<file path="config.mk">
export PLATFORM = asap7
export DESIGN_NAME = gci_std_display_vram_reader_flat
export DESIGN_NICKNAME = d
export VERILOG_FILES = /design/src/rtl/gci_std_display_vram_reader_if.sv /design/src/rtl/gci_std_display_vram_reader.sv /design/src/flat_wrapper.sv
export SDC_FILE = /design/constraint.sdc
export NUM_CORES = 1
export LEC_CHECK = 0
export CORE_AREA = 1 1 22.3 22.5
export CORNER = BC
export CTS_BUF_LIST = BUFx8_ASAP7_75t_R
export DETAILED_ROUTE_END_ITERATION = 10
export DIE_AREA = 0 0 23.3 23.5
export DONT_BUFFER_PORTS = 1
export HOLD_SLACK_MARGIN = 3.0
export PLACE_DENSITY = 0.89
export SYNTH_ARGS = -nofsm -noshare
export SYNTH_HDL_FRONTEND = slang
export SYNTH_SLANG_ARGS = --single-unit
</file>
<file path="constraint.sdc">
# times in ps, capacitances in fF
create_clock -name iCLOCK -period 695 [get_ports iCLOCK]
set_input_delay 139 -clock iCLOCK [delete_from_list [all_inputs] [get_ports iCLOCK]]
set_output_delay 139 -clock iCLOCK [all_outputs]
set_load 3 [all_outputs]
</file>
<file path="src/rtl/gci_std_display_vram_reader_if.sv">
// Bundle of the VRAM read-request/response port and the pixel stream port of the
// framebuffer read engine.
//   master : the read engine (issues requests, sources pixels)
//   slave  : the environment (VRAM arbiter + scan-out/timing block)
// Signals:
//   oMEM_REQ_VALID / iMEM_REQ_BUSY / oMEM_ADDR   read request, valid/busy handshake
//   iMEM_RD_VALID / iMEM_RD_DATA                 in-order read responses {R,G,B}
//   oPIX_VALID / iPIX_BUSY / oPIX_DATA           pixel stream, valid/busy handshake
interface gci_std_display_vram_reader_if #(
  parameter int unsigned P_MEM_ADDR_N = 23
) ();
  logic                    oMEM_REQ_VALID;
  logic                    iMEM_REQ_BUSY;
  logic [P_MEM_ADDR_N-1:0] oMEM_ADDR;
  logic                    iMEM_RD_VALID;
  logic [23:0]             iMEM_RD_DATA;
  logic                    oPIX_VALID;
  logic                    iPIX_BUSY;
  logic [23:0]             oPIX_DATA;

  modport master (
    output oMEM_REQ_VALID, oMEM_ADDR, oPIX_VALID, oPIX_DATA,
    input  iMEM_REQ_BUSY, iMEM_RD_VALID, iMEM_RD_DATA, iPIX_BUSY
  );

  modport slave (
    input  oMEM_REQ_VALID, oMEM_ADDR, oPIX_VALID, oPIX_DATA,
    output iMEM_REQ_BUSY, iMEM_RD_VALID, iMEM_RD_DATA, iPIX_BUSY
  );
endinterface

</file>
<file path="src/rtl/gci_std_display_vram_reader.sv">
// Framebuffer read engine. On iSTART it walks pixel addresses 0..H*V-1 on the VRAM read
// request port, collects the in-order read responses in a show-ahead FIFO and streams them
// to the scan-out side.
// Ports:
//   iCLOCK       clock
//   inRESET      asynchronous reset, active low
//   iRESET_SYNC  synchronous reset / frame abort, active high
//   iSTART       frame request, only honoured when idle
//   oBUSY        high whenever a frame is in progress (state != idle)
//   oFINISH      one-cycle pulse after the last pixel was taken by the consumer
//   bus          request/response and pixel ports (master side)
module gci_std_display_vram_reader #(
  parameter int unsigned P_AREA_H       = 640,
  parameter int unsigned P_AREA_V       = 480,
  parameter int unsigned P_AREAA_HV_N   = 19,
  parameter int unsigned P_MEM_ADDR_N   = 23,
  parameter int unsigned P_FIFO_DEPTH_N = 4
) (
  input  logic iCLOCK,
  input  logic inRESET,
  input  logic iRESET_SYNC,
  input  logic iSTART,
  output logic oBUSY,
  output logic oFINISH,
  gci_std_display_vram_reader_if.master bus
);

  localparam int unsigned Depth    = 1 << P_FIFO_DEPTH_N;
  localparam int unsigned AreaLast = P_AREA_H * P_AREA_V - 1;

  typedef logic [P_FIFO_DEPTH_N:0]   cnt_t;
  typedef logic [P_FIFO_DEPTH_N+1:0] sum_t;
  typedef logic [P_FIFO_DEPTH_N-1:0] ptr_t;
  typedef logic [P_AREAA_HV_N-1:0]   addr_t;

  typedef enum logic [1:0] {StIdle, StRead, StDrain, StEnd} state_e;

  state_e      state_q;
  addr_t       addr_q;
  cnt_t        out_q, out_d;   // requests accepted but not yet answered
  cnt_t        cnt_q, cnt_d;   // FIFO occupancy
  ptr_t        wr_ptr_q, rd_ptr_q;
  logic [23:0] fifo_q [Depth];

  logic req_valid, accept, push, pop, last_addr, fifo_nempty;

  // Credit: every accepted request owns a FIFO slot until it is popped, so the FIFO can
  // never overflow regardless of response timing.
  assign req_valid   = (state_q == StRead) &&
                       ((sum_t'(out_q) + sum_t'(cnt_q)) < sum_t'(Depth));
  assign accept      = req_valid && !bus.iMEM_REQ_BUSY;
  // Responses with nothing outstanding are leftovers from an aborted frame.
  assign push        = bus.iMEM_RD_VALID && (out_q != '0);
  assign fifo_nempty = (cnt_q != '0);
  assign pop         = fifo_nempty && !bus.iPIX_BUSY;
  assign last_addr   = (addr_q == addr_t'(AreaLast));

  always_comb begin
    out_d = out_q;
    cnt_d = cnt_q;
    case ({accept, push})
      2'b10:   out_d = out_q + 1'b1;
      2'b01:   out_d = out_q - 1'b1;
      default: ;
    endcase
    case ({push, pop})
      2'b10:   cnt_d = cnt_q + 1'b1;
      2'b01:   cnt_d = cnt_q - 1'b1;
      default: ;
    endcase
  end

  always_ff @(posedge iCLOCK or negedge inRESET) begin
    if (!inRESET) begin
      state_q  <= StIdle;
      addr_q   <= '0;
      out_q    <= '0;
      cnt_q    <= '0;
      wr_ptr_q <= '0;
      rd_ptr_q <= '0;
    end else if (iRESET_SYNC) begin
      state_q  <= StIdle;
      addr_q   <= '0;
      out_q    <= '0;
      cnt_q    <= '0;
      wr_ptr_q <= '0;
      rd_ptr_q <= '0;
    end else begin
      out_q <= out_d;
      cnt_q <= cnt_d;
      if (push) wr_ptr_q <= wr_ptr_q + 1'b1;
      if (pop)  rd_ptr_q <= rd_ptr_q + 1'b1;
      case (state_q)
        StIdle: begin
          if (iSTART) state_q <= StRead;
        end
        StRead: begin
          // The counter stops on the last address so it never wraps inside a frame.
          if (accept) begin
            if (last_addr) state_q <= StDrain;
            else           addr_q  <= addr_q + 1'b1;
          end
        end
        StDrain: begin
          // Look at next-state counts so oFINISH follows the last pop by one cycle.
          if ((out_d == '0) && (cnt_d == '0)) state_q <= StEnd;
        end
        StEnd: begin
          state_q <= StIdle;
          addr_q  <= '0;
        end
        default: state_q <= StIdle;
      endcase
    end
  end

  // FIFO storage needs no reset: reads are masked while empty.
  always_ff @(posedge iCLOCK) begin
    if (push) fifo_q[wr_ptr_q] <= bus.iMEM_RD_DATA;
  end

  assign bus.oMEM_REQ_VALID = req_valid;
  assign bus.oMEM_ADDR      = P_MEM_ADDR_N'(addr_q);
  assign bus.oPIX_VALID     = fifo_nempty;
  assign bus.oPIX_DATA      = fifo_nempty ? fifo_q[rd_ptr_q] : 24'h000000;
  assign oBUSY              = (state_q != StIdle);
  assign oFINISH            = (state_q == StEnd);

  // The credit rule must make a push into a full FIFO impossible.
  assert property (@(posedge iCLOCK) disable iff (!inRESET)
                   !(push && (cnt_q == cnt_t'(Depth))));

endmodule

</file>
<file path="src/flat_wrapper.sv">
// flat-port wrapper written by rule: the top's interface ports become plain ports
module gci_std_display_vram_reader_flat 
#(
  parameter int unsigned P_AREA_H       = 640,
  parameter int unsigned P_AREA_V       = 480,
  parameter int unsigned P_AREAA_HV_N   = 19,
  parameter int unsigned P_MEM_ADDR_N   = 23,
  parameter int unsigned P_FIFO_DEPTH_N = 4
)
  (iCLOCK, inRESET, iRESET_SYNC, iSTART, oBUSY, oFINISH, bus_oMEM_REQ_VALID, bus_oMEM_ADDR, bus_oPIX_VALID, bus_oPIX_DATA, bus_iMEM_REQ_BUSY, bus_iMEM_RD_VALID, bus_iMEM_RD_DATA, bus_iPIX_BUSY);
  gci_std_display_vram_reader_if #(.P_MEM_ADDR_N(P_MEM_ADDR_N)) bus_i ();
  input  logic iCLOCK;
  input  logic inRESET;
  input  logic iRESET_SYNC;
  input  logic iSTART;
  output logic oBUSY;
  output logic oFINISH;
  output wire logic [$bits(bus_i.oMEM_REQ_VALID)-1:0] bus_oMEM_REQ_VALID;
  output wire logic [$bits(bus_i.oMEM_ADDR)-1:0] bus_oMEM_ADDR;
  output wire logic [$bits(bus_i.oPIX_VALID)-1:0] bus_oPIX_VALID;
  output wire logic [$bits(bus_i.oPIX_DATA)-1:0] bus_oPIX_DATA;
  input wire logic [$bits(bus_i.iMEM_REQ_BUSY)-1:0] bus_iMEM_REQ_BUSY;
  input wire logic [$bits(bus_i.iMEM_RD_VALID)-1:0] bus_iMEM_RD_VALID;
  input wire logic [$bits(bus_i.iMEM_RD_DATA)-1:0] bus_iMEM_RD_DATA;
  input wire logic [$bits(bus_i.iPIX_BUSY)-1:0] bus_iPIX_BUSY;
  assign bus_oMEM_REQ_VALID = bus_i.oMEM_REQ_VALID;
  assign bus_oMEM_ADDR = bus_i.oMEM_ADDR;
  assign bus_oPIX_VALID = bus_i.oPIX_VALID;
  assign bus_oPIX_DATA = bus_i.oPIX_DATA;
  assign bus_i.iMEM_REQ_BUSY = bus_iMEM_REQ_BUSY;
  assign bus_i.iMEM_RD_VALID = bus_iMEM_RD_VALID;
  assign bus_i.iMEM_RD_DATA = bus_iMEM_RD_DATA;
  assign bus_i.iPIX_BUSY = bus_iPIX_BUSY;
  gci_std_display_vram_reader #(.P_AREA_H(P_AREA_H), .P_AREA_V(P_AREA_V), .P_AREAA_HV_N(P_AREAA_HV_N), .P_MEM_ADDR_N(P_MEM_ADDR_N), .P_FIFO_DEPTH_N(P_FIFO_DEPTH_N)) u_core (.iCLOCK(iCLOCK), .inRESET(inRESET), .iRESET_SYNC(iRESET_SYNC), .iSTART(iSTART), .oBUSY(oBUSY), .oFINISH(oFINISH), .bus(bus_i));
endmodule
</file>
Word level (Yosys, flattened, before mapping)
Memory sizes are Yosys's and may differ from the RTL's.
Index checks and enable logic that the tools add are counted.
Widths: inputs -> output; s select.
{ "op_classes": {"magnitude_cmp": 1, "muxes": 21, "addsub": 8, "n_reduce_logical": 18, "eq_ne": 13} }
{ "op_table": {"columns": ["op", "count"], "rows": [
  ["$mux 19", 3],
  ["$pmux 19 s2", 1],
  ["$mux 24", 1],
  ["$pmux 5 s2", 2],
  ["$add 19x1->19 const B", 1],
  ["$eq 19x19->1 const B", 1],
  ["$mux 4", 4],
  ["$add 5x1->5 const B", 2],
  ["$logic_not 5->1", 2],
  ["$mux 2", 5],
  ["$mux 5", 2],
  ["$reduce_bool 5->1", 2],
  ["$sub 5x1->5 const B", 2],
  ["$ne 3x2->1 const B", 3],
  ["$add 4x1->4 const B", 2],
  ["$eq 2x2->1 const B", 4],
  ["$pmux 2 s4", 1],
  ["$add 5x5->6", 1],
  ["$eq 2x1->1 const B", 3],
  ["$lt 6x5->1 const B", 1],
  ["$ne 3x3->1 const B", 2],
  ["$reduce_bool 2->1", 3],
  ["$logic_and 1x1->1", 5],
  ["$reduce_and 4->1", 1],
  ["5 further kinds", 7]
]} }
{ "totals": {"ff_bits": 39, "wordCells": 68, "ramBits": 384, "out_inout_bits": 51, "memories": 1, "input_bits": 31} }
{ "memory_table": {"columns": ["name", "words", "width", "rd", "rd_clocked_by_memory_dff", "write_ports", "line_no", "rtl"], "rows": [
  ["u_core.fifo_q", 16, 24, 1, 0, 1, "gci_std_display_vram_reader.sv:43", "logic [23:0] fifo_q [Depth];"]
]} }

Logic depth before layout (Yosys ltp)
Gate-level depths: netlist of run 1.
{ "depth": {"word_depth": 11, "depth_mapped": 13, "ltp_nobuf": 11} }

Least setup slack after synthesis of run 1
Ideal clock, no wire load.
{ "synth_path": {"path_type": "input to register", "from": "input port bus_iMEM_RD_VALID", "to": "register u_core.state_q[0]", "path_stages": 10, "required_ps": 680.3, "slack_ps": 307.8, "arrival_ps": 372.4, "n_path_buf": 1, "setup_ps": 14.7, "cell_sequence": "INVx1 NOR2x1 OR2x2 BUFx2 FAx1 FAx1 AND3x1 AO32x1 AND4x1 AO21x1"} }
{ "synth_between": {"elab_chain_len": 7, "word_cells_on_any_way": 12, "classes_between": "eq/ne (5); mux (2); reduce/logical (5)"} }
{ "synth_lines": {"columns": ["item", "line_no", "rtl"], "rows": [
  ["start: declaration", "flat_wrapper.sv:23", "input wire logic [$bits(bus_i.iMEM_RD_VALID)-1:0] bus_iMEM_RD_VALID;"],
  ["$logic_and 1x1->1 (*)", "gci_std_display_vram_reader.sv:53", "assign push = bus.iMEM_RD_VALID && (out_q != '0);"],
  ["$eq 2x1->1 (tied with other cells)", "gci_std_display_vram_reader.sv:61", "case ({accept, push})"],
  ["$pmux 5 s2 (on tied branches)", "gci_std_display_vram_reader.sv:61, gci_std_display_vram_reader.sv:66", null],
  ["$logic_not 5->1", "gci_std_display_vram_reader.sv:106", "if ((out_d == '0) && (cnt_d == '0)) state_q <= StEnd;"],
  ["$logic_and 1x1->1 (*)", "gci_std_display_vram_reader.sv:106", null],
  ["$ne 3x2->1 (no line) (*)", null, null],
  ["$reduce_and 4->1 (no line) (*)", null, null],
  ["end signal: assignment", "gci_std_display_vram_reader.sv:106", null],
  ["end signal: assignment", "gci_std_display_vram_reader.sv:109", "state_q <= StIdle;"],
  ["end signal: assignment", "gci_std_display_vram_reader.sv:112", "default: state_q <= StIdle;"],
  ["end: declaration", "gci_std_display_vram_reader.sv:38", "state_e state_q;"]
]} }
Every way passes the cells marked *; elsewhere a longest branch is shown, timed or not.
A chain may end at the register's enable or synchronous reset.

Worst setup path in the final report of run 1
{ "layout_path": {"from": "register u_core.rd_ptr_q[1]", "to": "output port bus_oPIX_DATA[22]"} }
{ "layout_between": {"elab_chain_len": 2} }
{ "layout_lines": {"columns": ["item", "line_no", "rtl"], "rows": [
  ["start: declaration", "gci_std_display_vram_reader.sv:42", "ptr_t wr_ptr_q, rd_ptr_q;"],
  ["start signal: assignment", "gci_std_display_vram_reader.sv:92", "if (pop) rd_ptr_q <= rd_ptr_q + 1'b1;"],
  ["$mem_v2 16x24", null, null],
  ["$mux 24", "gci_std_display_vram_reader.sv:125", "assign bus.oPIX_DATA = fifo_nempty ? fifo_q[rd_ptr_q] : 24'h000000;"],
  ["end: declaration", "flat_wrapper.sv:21", "output wire logic [$bits(bus_i.oPIX_DATA)-1:0] bus_oPIX_DATA;"]
]} }
Every way passes these cells.

==> impl_metrics.toml, run 1 <==
[hold_path]
hold_end = "u_core.fifo_q[5][15]$_DFFE_PP_"
min_path_cells = 2
hp-class = "flip-flop to flip-flop"
min_from = "u_core.fifo_q[5][15]$_DFFE_PP_"

[power]
p_clk_share_pct = 23.5
switching_share_pct = 31.01
p_switching_uw = 988.9
p_leak_nw = 194.8
p_seq_share_pct = 40.2
power_density_nw_per_um2 = 10590
power_frac_comb_pct = 36.3
internal_power_mw = 2.199
vdd_drop_max_mv = 5.113

[job]
cap_violations = 0

[global_route]
grt_use_m2_pct = 30.11
grt_use_m3_pct = 27.51
grt-busiest-layer = "M2"
grt_pass1_wl_mm = 9.286
grt_pass1_vias = 18287
grt_overflow = 0
grt_max_degree = 116
m4_usage_pct = 2.917
grt_usage_pct = 13.00

[yosys]
ys_warn_count = 1
yosysTopAreaCell = "DFFHQNx1"
syn_inst = 2384
async_flop_share_pct = 9.220
synth-seq-area-share_pct = 42.88
ys_seq_elements = 423
synth_area_leaders = "DFFHQNx1 (38%), AO21x1 (10%), NOR2x1 (8.9%)"
postSynthAreaPerCell_sq_um = 0.1240
netlist_area_sq_um = 295.6
ys.flop_type = "DFFHQNx1"
synth_top_cell_area_share_pct = 37.88
synth.distinct_cells = 35

[setup_path]
slowest_stage = "DFFASRHQNx1"
end_kind = "output pin"
cp_max_fo = 115
crit_required_ps = 556
timing.rr.end = "u_core.rd_ptr_q[3]$_DFFE_PN0P_"
crit_chain = "BUFx24 > OA211x2 > OR3x1 > AND3x1 > OA21x2"
rr_startpoint = "u_core.rd_ptr_q[1]$_DFFE_PN0P_"
critical_path_class = "flip-flop to output pin"
worstSetupStartpointType = "flip-flop"
reg2reg_depth = 4
arrival_ps = 482
r2r_setup_slack_ps = 300
critPathMaxStageDelay_ps = 105

[die]
core_area_sq_um = 452.7
io_pins = 82
die_h_um = 23.50
die_w_um = 23.30
dieArea_sq_um = 547.6
start_util_pct = 65.30
rows = 79

[clock_network]
clk_latency_ps = 66
holdBufCountCts = 0
h-tree-depth = 2
cts_root_buf = "BUFx8"
cts_sinks = 423
cts_tree = "done"
cts_post_setup_buffers_inserted = 0
cts_buffer_depth = 3
post_cts_resized = 0
clk_pin_slew_ps = 12
cts_buffers = 48

[timing]
max_freq_mhz = 1609
worst_slew_pin_slew_ps = 395.6
finalSetupTns_ps = 0
max-slew-margin-rel_pct = -23.62
rsz0062_at_grt = "no"
slew_viol_final = 71
setup_violations = 0
fin_skew_ps = 4.694
hold_viol = 0
period_minus_slack_ps = 621.4
post-route-period-util_pct = 89.41

[cells_and_area]
fillCellCount = 2182
regArea_sq_um = 126.8
drive_above_1_share_pct = 20.41
multiInputGateArea_sq_um = 143.2
layout.cells.non_filler = 2480
final_nets = 2322
num_antenna_cells = 0
final_cell_mix = "DFFHQNx1 (384), AO21x1 (351), NOR2x1 (301)"
mostFrequentLayoutCell = "DFFHQNx1"
syn2layout_area_growth_pct = 1.899

[placed_design]
dp.cells = 2395
finalWeightedCongestion = 0.5647
io_buffers = 0
dpl.hpwl_mm = 3.533

[route]
viasPerCell = 8.128
finalWirelength_mm = 6.017
drt-pass1-iter-count = 4
postRouteAntennaNets = 0
vias = 20158
wl_per_cell_um = 2.426
drcViolationCount = 0
drtIter0Drc = 536

[run_status]
violations = "max-slew violations"
status = "finished with violations"
-- logic make-up after synthesis --
kind of cell             count (synthesis)  synth area share, %
AND/OR/NAND/NOR                        797                23.83
AO/OA/AOI/OAI                          700                23.64
other                                    2              0.02960
adder cells (fa/ha/maj)                  4               0.2762
flip-flops                             423                42.88
XOR/XNOR                                13               0.7054
buffers and inverters                  445                8.637
-- critical path: cells and delay by family, from the launching register on --
kind / cells / cell delay (ps)
compound gates: 2 / 101
buf+inv: 1 / 50
flops: 1 / 105
simple gates: 2 / 37
-- per-stage QoR --
step / hold WS (ps) / utilization, % / power (mW) / setup WS (ps) / instance area, sq um
2_1_floorplan: 42.46 / - / 2.352 / 307.8 / 297.4
3_3_place_gp: 45.19 / 63.84 / 2.437 / 221.6 / 289.0
3_5_place_dp: 45.20 / 63.84 / 2.452 / 220.6 / 289.0
4_1_cts: 45.88 / 66.54 / 3.176 / 148.4 / 301.2
5_1_grt: 46.87 / 66.54 / 3.265 / 125.6 / 301.2
6_report: 45.89 / 66.54 / 3.189 / 73.63 / 301.2
-- how the worst max path moves through the flow --
stage                                        start                            end  slack [ps]
floorplan                        bus_iMEM_RD_VALID  u_core.state_q[0]$_DFFE_PN0P_         308
global placement    u_core.rd_ptr_q[0]$_DFFE_PN0P_               bus_oPIX_DATA[3]         222
detailed placement  u_core.rd_ptr_q[0]$_DFFE_PN0P_              bus_oPIX_DATA[11]         221
CTS                 u_core.rd_ptr_q[0]$_DFFE_PN0P_               bus_oPIX_DATA[4]         148
global route        u_core.rd_ptr_q[0]$_DFFE_PN0P_               bus_oPIX_DATA[3]         126
finish              u_core.rd_ptr_q[1]$_DFFE_PN0P_              bus_oPIX_DATA[22]          74
-- synthesized netlist by cell type, drive strengths merged (2+ instances only) --
cell type and number:
DFFHQN 384, AO21 352, NOR2 301, NAND2 258, INV 240, BUF 205, OA211 201, OA21 127
OR3 110, AND3 69, DFFASRHQN 39, AND2 22, OR2 11, OAI21 10, XNOR2 10, AND4 8
OR4 7, AND5 6, FA 4, OR5 4, AO32 3, AOI21 3, XOR2 3, AO211 2
-- power groups by stage --
stage / clock, mW / sequential (mW) / combinational (mW)
floorplan: 0 / 1.28 / 1.07
global placement: 0 / 1.31 / 1.13
detailed placement: 0 / 1.31 / 1.14
CTS: 0.747 / 1.28 / 1.15
global route: 0.778 / 1.29 / 1.20
finish: 0.749 / 1.28 / 1.16
-- routing by layer --
| metal | part of all wire, % | wire, um |
|---|---|---|
| M2 | 34 | 2032 |
| M3 | 51 | 3055 |
| M4 | 13 | 761 |
| M5 | 2.8 | 167 |
| M6 | 0 | 0 |
| M7 | 0 | 0 |
-- layout make-up --
class | instances | share of cell area (%)
Clock buffer | 63 | 3.660
Timing Repair Buffer | 17 | 0.6680
Sequential cell | 423 | 42.09
Clock inverter | 22 | 0.3921
Inverter | 240 | 3.495
Multi-Input combinational cell | 1514 | 47.55
Tie cell | 43 | 0.6245
Tap cell | 158 | 1.530
-- registers in the layout, summed over array words and instances, names as in the netlist --
signal,flops
u_core.addr_q,19
u_core.cnt_q,5
u_core.fifo_q,384
u_core.out_q,5
u_core.rd_ptr_q,4
u_core.state_q,2
u_core.wr_ptr_q,4
Power figures use the tool's default switching activity.
==> run 2: changes to the inputs <==
CORE_AREA = 1 1 23.5 23.7   (was 1 1 22.3 22.5)
DIE_AREA = 0 0 24.5 24.7   (was 0 0 23.3 23.5)
PLACE_DENSITY = 0.85   (was 0.89)
clock period = 530 ps   (was 695 ps; I/O delays follow)
==> run 2 against run 1 <==
Against the previous run:
- the flow now finishes without violations
- cell count rose by 0.65%
- critical path depth did not move
- global-route usage fell by 1.4 points
- first-iteration DRC count fell by 13%
- core utilization fell by 6.6 points
- die area rose by 11%
- combinational power rose by 29%
- clock skew rose by 0.86 ps
- register-to-register slack got worse by 140 ps
- clock power rose by 25%
- critical path type unchanged
==> impl_metrics.toml, run 2 (synthesis results as in run 1) <==
[run_status]
status = "finished clean"

[route]
drt-pass1-iter-count = 4
finalWirelength_mm = 5.935
wl_per_cell_um = 2.378
postRouteAntennaNets = 0
vias = 19955
drcViolationCount = 0
drtIter0Drc = 467
routed.top_layer = "M6"
wl_m4_um = 845
viasPerCell = 7.995
wl_m3_mm = 2.870
wl_m2_mm = 2.075

[timing]
fin_skew_ps = 5.552
period_minus_slack_ps = 478.6
rsz0062_at_grt = "no"
finalSetupTns_ps = 0
max_freq_mhz = 2090
max-slew-margin-rel_pct = 25.42
slew_viol_final = 0
setup_violations = 0
hold_viol = 0
hold-worst-slack_ps = 19.15
post-route-period-util_pct = 90.30
worst_slew_pin_slew_ps = 238.7

[die]
die_w_um = 24.50
start_util_pct = 58.71
rows = 83
dieArea_sq_um = 605.2
io_pins = 82
core_area_sq_um = 503.4
die_h_um = 24.70

[setup_path]
timing.rr.end = "u_core.state_q[0]$_DFFE_PN0P_"
critical_path_class = "flip-flop to output pin"
reg2reg_depth = 9
crit_required_ps = 424
rr_startpoint = "u_core.out_q[2]$_DFF_PN0_"
cp_max_fo = 119
end_kind = "output pin"
arrival_ps = 373
startpoint = "u_core.rd_ptr_q[1]$_DFFE_PN0P_"
worstSetupStartpointType = "flip-flop"
r2r_setup_slack_ps = 164

[clock_network]
h-tree-depth = 2
cts_tree = "done"
holdBufCountCts = 0
clk_latency_ps = 68
cts_buffer_depth = 3
cts_post_setup_buffers_inserted = 0
cts_sinks = 423
cts_root_buf = "BUFx8"
post_cts_resized = 0
clk_pin_slew_ps = 12
cts_buffers = 48

[cells_and_area]
reg.largest.list = "u_core.fifo_q: 384 flops, u_core.addr_q: 19 flops"
largest_reg_flops = 384
max_flop_register = "u_core.fifo_q"
num_antenna_cells = 0
mostFrequentLayoutCell = "DFFHQNx1"
final_cell_mix = "DFFHQNx1 (384), AO21x1 (351), NOR2x1 (301)"
final_nets = 2330
fillCellCount = 2426
drive_above_1_share_pct = 20.34
syn2layout_area_growth_pct = 2.008

[placed_design]
io_buffers = 0
dpl.hpwl_mm = 3.322
finalWeightedCongestion = 0.5683

[hold_path]
hp-class = "input pin to async pin"

[global_route]
grt_pass1_vias = 17690
grt_max_degree = 120
grt_pass1_wl_mm = 9.111
grt_overflow = 0
grt_usage_pct = 11.62

[power]
vdd_drop_max_mv = 6.568
power_density_nw_per_um2 = 13620
p_leak_nw = 194.8

[job]
cap_violations = 0
run 2: worst max-delay path by stage:
stage | endpoint | slack (ps) | cells past startpoint
5_1_grt | bus_oPIX_DATA[1] | 65 | 6
6_report | bus_oPIX_DATA[18] | 51 | 5
2_1_floorplan | u_core.state_q[0]$_DFFE_PN0P_ | 176 | 10
4_1_cts | bus_oPIX_DATA[20] | 83 | 6
3_3_place_gp | u_core.state_q[0]$_DFFE_PN0P_ | 153 | 9
3_5_place_dp | u_core.state_q[0]$_DFFE_PN0P_ | 144 | 9
run 2: report_power, final:
group          switching [mW]  leakage, nW  internal (mW)  total (mW)
Combinational           0.688          129          0.816        1.50
Sequential              0.166         55.9           1.50        1.67
Clock                   0.434         9.40          0.499       0.933
run 2: per-stage QoR:
step	area, sq um	utilization, %	power (mW)	setup WS, ps	cells
floorplan	297.4	-	3.084	175.8	2425
global route	301.5	59.89	4.214	65.03	2496
CTS	301.5	59.89	4.100	82.89	2496
global placement	289.9	57.58	3.180	152.5	2411
finish	301.5	59.89	4.106	51.43	2496
detailed placement	289.9	57.58	3.197	143.8	2411
run 2: critical path, cell delays in order (launching register included):
cell	delay (ps)
DFFASRHQNx1	71
BUFx6f	45
OA211x2	59
OR3x1	22
AND3x1	14
OA21x2	22
run 2: per-layer routing:
metal,track usage (%),up-vias
M1,-,7662
M2,27.19,10763
M3,23.86,1392
M4,3.504,136
M5,2.095,2
M6,0,0
M7,0,-
run 2: final cells by class:
cell class	count	area [sq um]	share of cell area (%)
repair buffers	25	2.654	0.8801
tie cells	43	1.881	0.6238
clock inverters	28	1.677	0.5561
flip-flops and latches	423	126.8	42.04
clock buffers	57	9.973	3.308
multi-input cells	1514	143.2	47.50
well taps	166	4.841	1.605
inverters	240	10.53	3.491
==> run 3: changes to the inputs <==
CORE_AREA = 1 1 22.5 22.7   (was 1 1 23.5 23.7)
DIE_AREA = 0 0 23.5 23.7   (was 0 0 24.5 24.7)
GPL_ROUTABILITY_DRIVEN = 0   (was default)
PLACE_DENSITY = 0.88   (was 0.85)
clock period = 493 ps   (was 530 ps; I/O delays follow)
==> run 3 against run 2 <==
Against the previous run:
- clock skew rose by 0.32 ps
- worst hold slack got worse by 6.6 ps
- global-route usage grew 0.95 points
- largest cell class unchanged
- first-iteration DRC count is 8.8% lower
- clock power rose by 13%
- power rose by 8.8%
- cell area is 0.63% higher
- combinational power is 8% higher
- sequential power increased by 8%
- critical path depth is 1 higher
- die area fell by 8.0%
- sequential cell count stayed put
==> impl_metrics.toml, run 3 (synthesis results as in run 1) <==
[cells_and_area]
drive_above_1_share_pct = 21.05
mostFrequentLayoutCell = "DFFHQNx1"
final_cell_mix = "DFFHQNx1 (384), AO21x1 (351), NOR2x1 (301)"
final_nets = 2339
layout.cells.non_filler = 2497
syn2layout_area_growth_pct = 2.649
num_antenna_cells = 0
reg.largest.list = "u_core.fifo_q: 384 flops, u_core.addr_q: 19 flops"
max_flop_register = "u_core.fifo_q"
largest_reg_flops = 384

[timing]
post-route-period-util_pct = 91.17
slew_viol_final = 0
setup_violations = 0
fin_skew_ps = 5.870
rsz0062_at_grt = "no"
max-slew-margin-rel_pct = 33.68
period_minus_slack_ps = 449.5
worst_slew_pin_slew_ps = 212.2
hold_viol = 0
finalSetupTns_ps = 0
max_freq_mhz = 2225

[route]
drtIter0Drc = 426
vias = 20053
wl_m2_mm = 2.031
wl_m3_mm = 2.935
finalWirelength_mm = 5.912
wl_per_cell_um = 2.368
drcViolationCount = 0
postRouteAntennaNets = 0
drt-pass1-iter-count = 4
wl_m4_um = 810
viasPerCell = 8.031

[setup_path]
cp_max_fo = 75
end_kind = "output pin"
cp.buffers_inverters = 1
cp_top_family = "flip-flops"
crit_chain = "BUFx24 > NAND2x1 > OA211x2 > OR3x1 > AND3x1 > OA21x2"
slowest_stage = "DFFASRHQNx1"
critPathMaxStageDelay_ps = 95
critical_path_class = "flip-flop to output pin"
crit_required_ps = 394
arrival_ps = 351
reg2reg_depth = 9
path_depth = 6
worstSetupStartpointType = "flip-flop"

[die]
io_pins = 82
dieArea_sq_um = 557.0
rows = 80
die_w_um = 23.50
start_util_pct = 63.83
core_area_sq_um = 463.1
die_h_um = 23.70

[placed_design]
dpl.hpwl_mm = 3.448
io_buffers = 0
dp.cells = 2414

[clock_network]
cts_root_buf = "BUFx8"
clk_latency_ps = 67
cts_buffer_depth = 3
cts_sinks = 423
cts_buffers = 48
clk_pin_slew_ps = 12
cts_tree = "done"
h-tree-depth = 2
cts_post_setup_buffers_inserted = 0
holdBufCountCts = 0
post_cts_resized = 0

[global_route]
grt_pass1_wl_mm = 9.247
grt_usage_pct = 12.57
grt_pass1_vias = 18493
grt_overflow = 0
grt_max_degree = 99

[hold_path]
hp-class = "input pin to async pin"

[power]
vdd_drop_max_mv = 7.843
p_leak_nw = 198.1
power_density_nw_per_um2 = 14720

[run_status]
status = "finished clean"

[job]
cap_violations = 0
## run 3: power breakdown
part / internal (mW) / switching [mW]
clock: 0.579 / 0.470
combinational: 0.878 / 0.740
sequential: 1.62 / 0.182
total: 3.07 / 1.39
## run 3: per-layer routing
metal | up-vias | GRT usage, % | share of wire, %
M1 | 7678 | - | -
M2 | 10841 | 29.15 | 34
M3 | 1411 | 26.46 | 50
M4 | 121 | 3.254 | 14
M5 | 2 | 2.315 | 2.2
M6 | 0 | 0 | 0.051
M7 | - | 0 | 0
## run 3: layout make-up
cell class                 count  area [sq um]
tap                          160         4.666
timing repair buffer          34         4.082
multi-input combinational   1514         143.2
fill                        2151         159.7
inverter                     240         10.53
clock inverter                21         1.443
clock buffer                  62         10.85
tie                           43         1.881
sequential                   423         126.8
## run 3: worst paths after layout
path	start	slack [ps]	to
setup reg to reg	u_core.out_q[2]$_DFF_PN0_	127	u_core.state_q[0]$_DFFE_PN0P_
min in group iCLOCK	iRESET_SYNC	26	u_core.out_q[4]$_DFF_PN0_
max in group asynchronous	inRESET	462	u_core.rd_ptr_q[3]$_DFFE_PN0P_
setup / recovery	u_core.rd_ptr_q[1]$_DFFE_PN0P_	44	bus_oPIX_DATA[7]
hold reg to reg	u_core.fifo_q[5][12]$_DFFE_PP_	46	u_core.fifo_q[5][12]$_DFFE_PP_
hold / removal	inRESET	13	u_core.addr_q[18]$_DFFE_PN0P_
## run 3: per-stage QoR
step | setup slack, ps | instance area (sq um) | total power, mW | util [%] | hold WS, ps
after CTS | 58.30 | 303.4 | 4.457 | 65.52 | 9.269
after global placement | 122.7 | 291.1 | 3.416 | 62.87 | 45.25
final | 43.53 | 303.4 | 4.467 | 65.52 | 12.56
after global routing | 21.33 | 303.4 | 4.580 | 65.52 | 7.890
after floorplan | 146.2 | 297.4 | 3.316 | - | 42.46
after detailed placement | 112.8 | 291.1 | 3.439 | 62.87 | 45.25
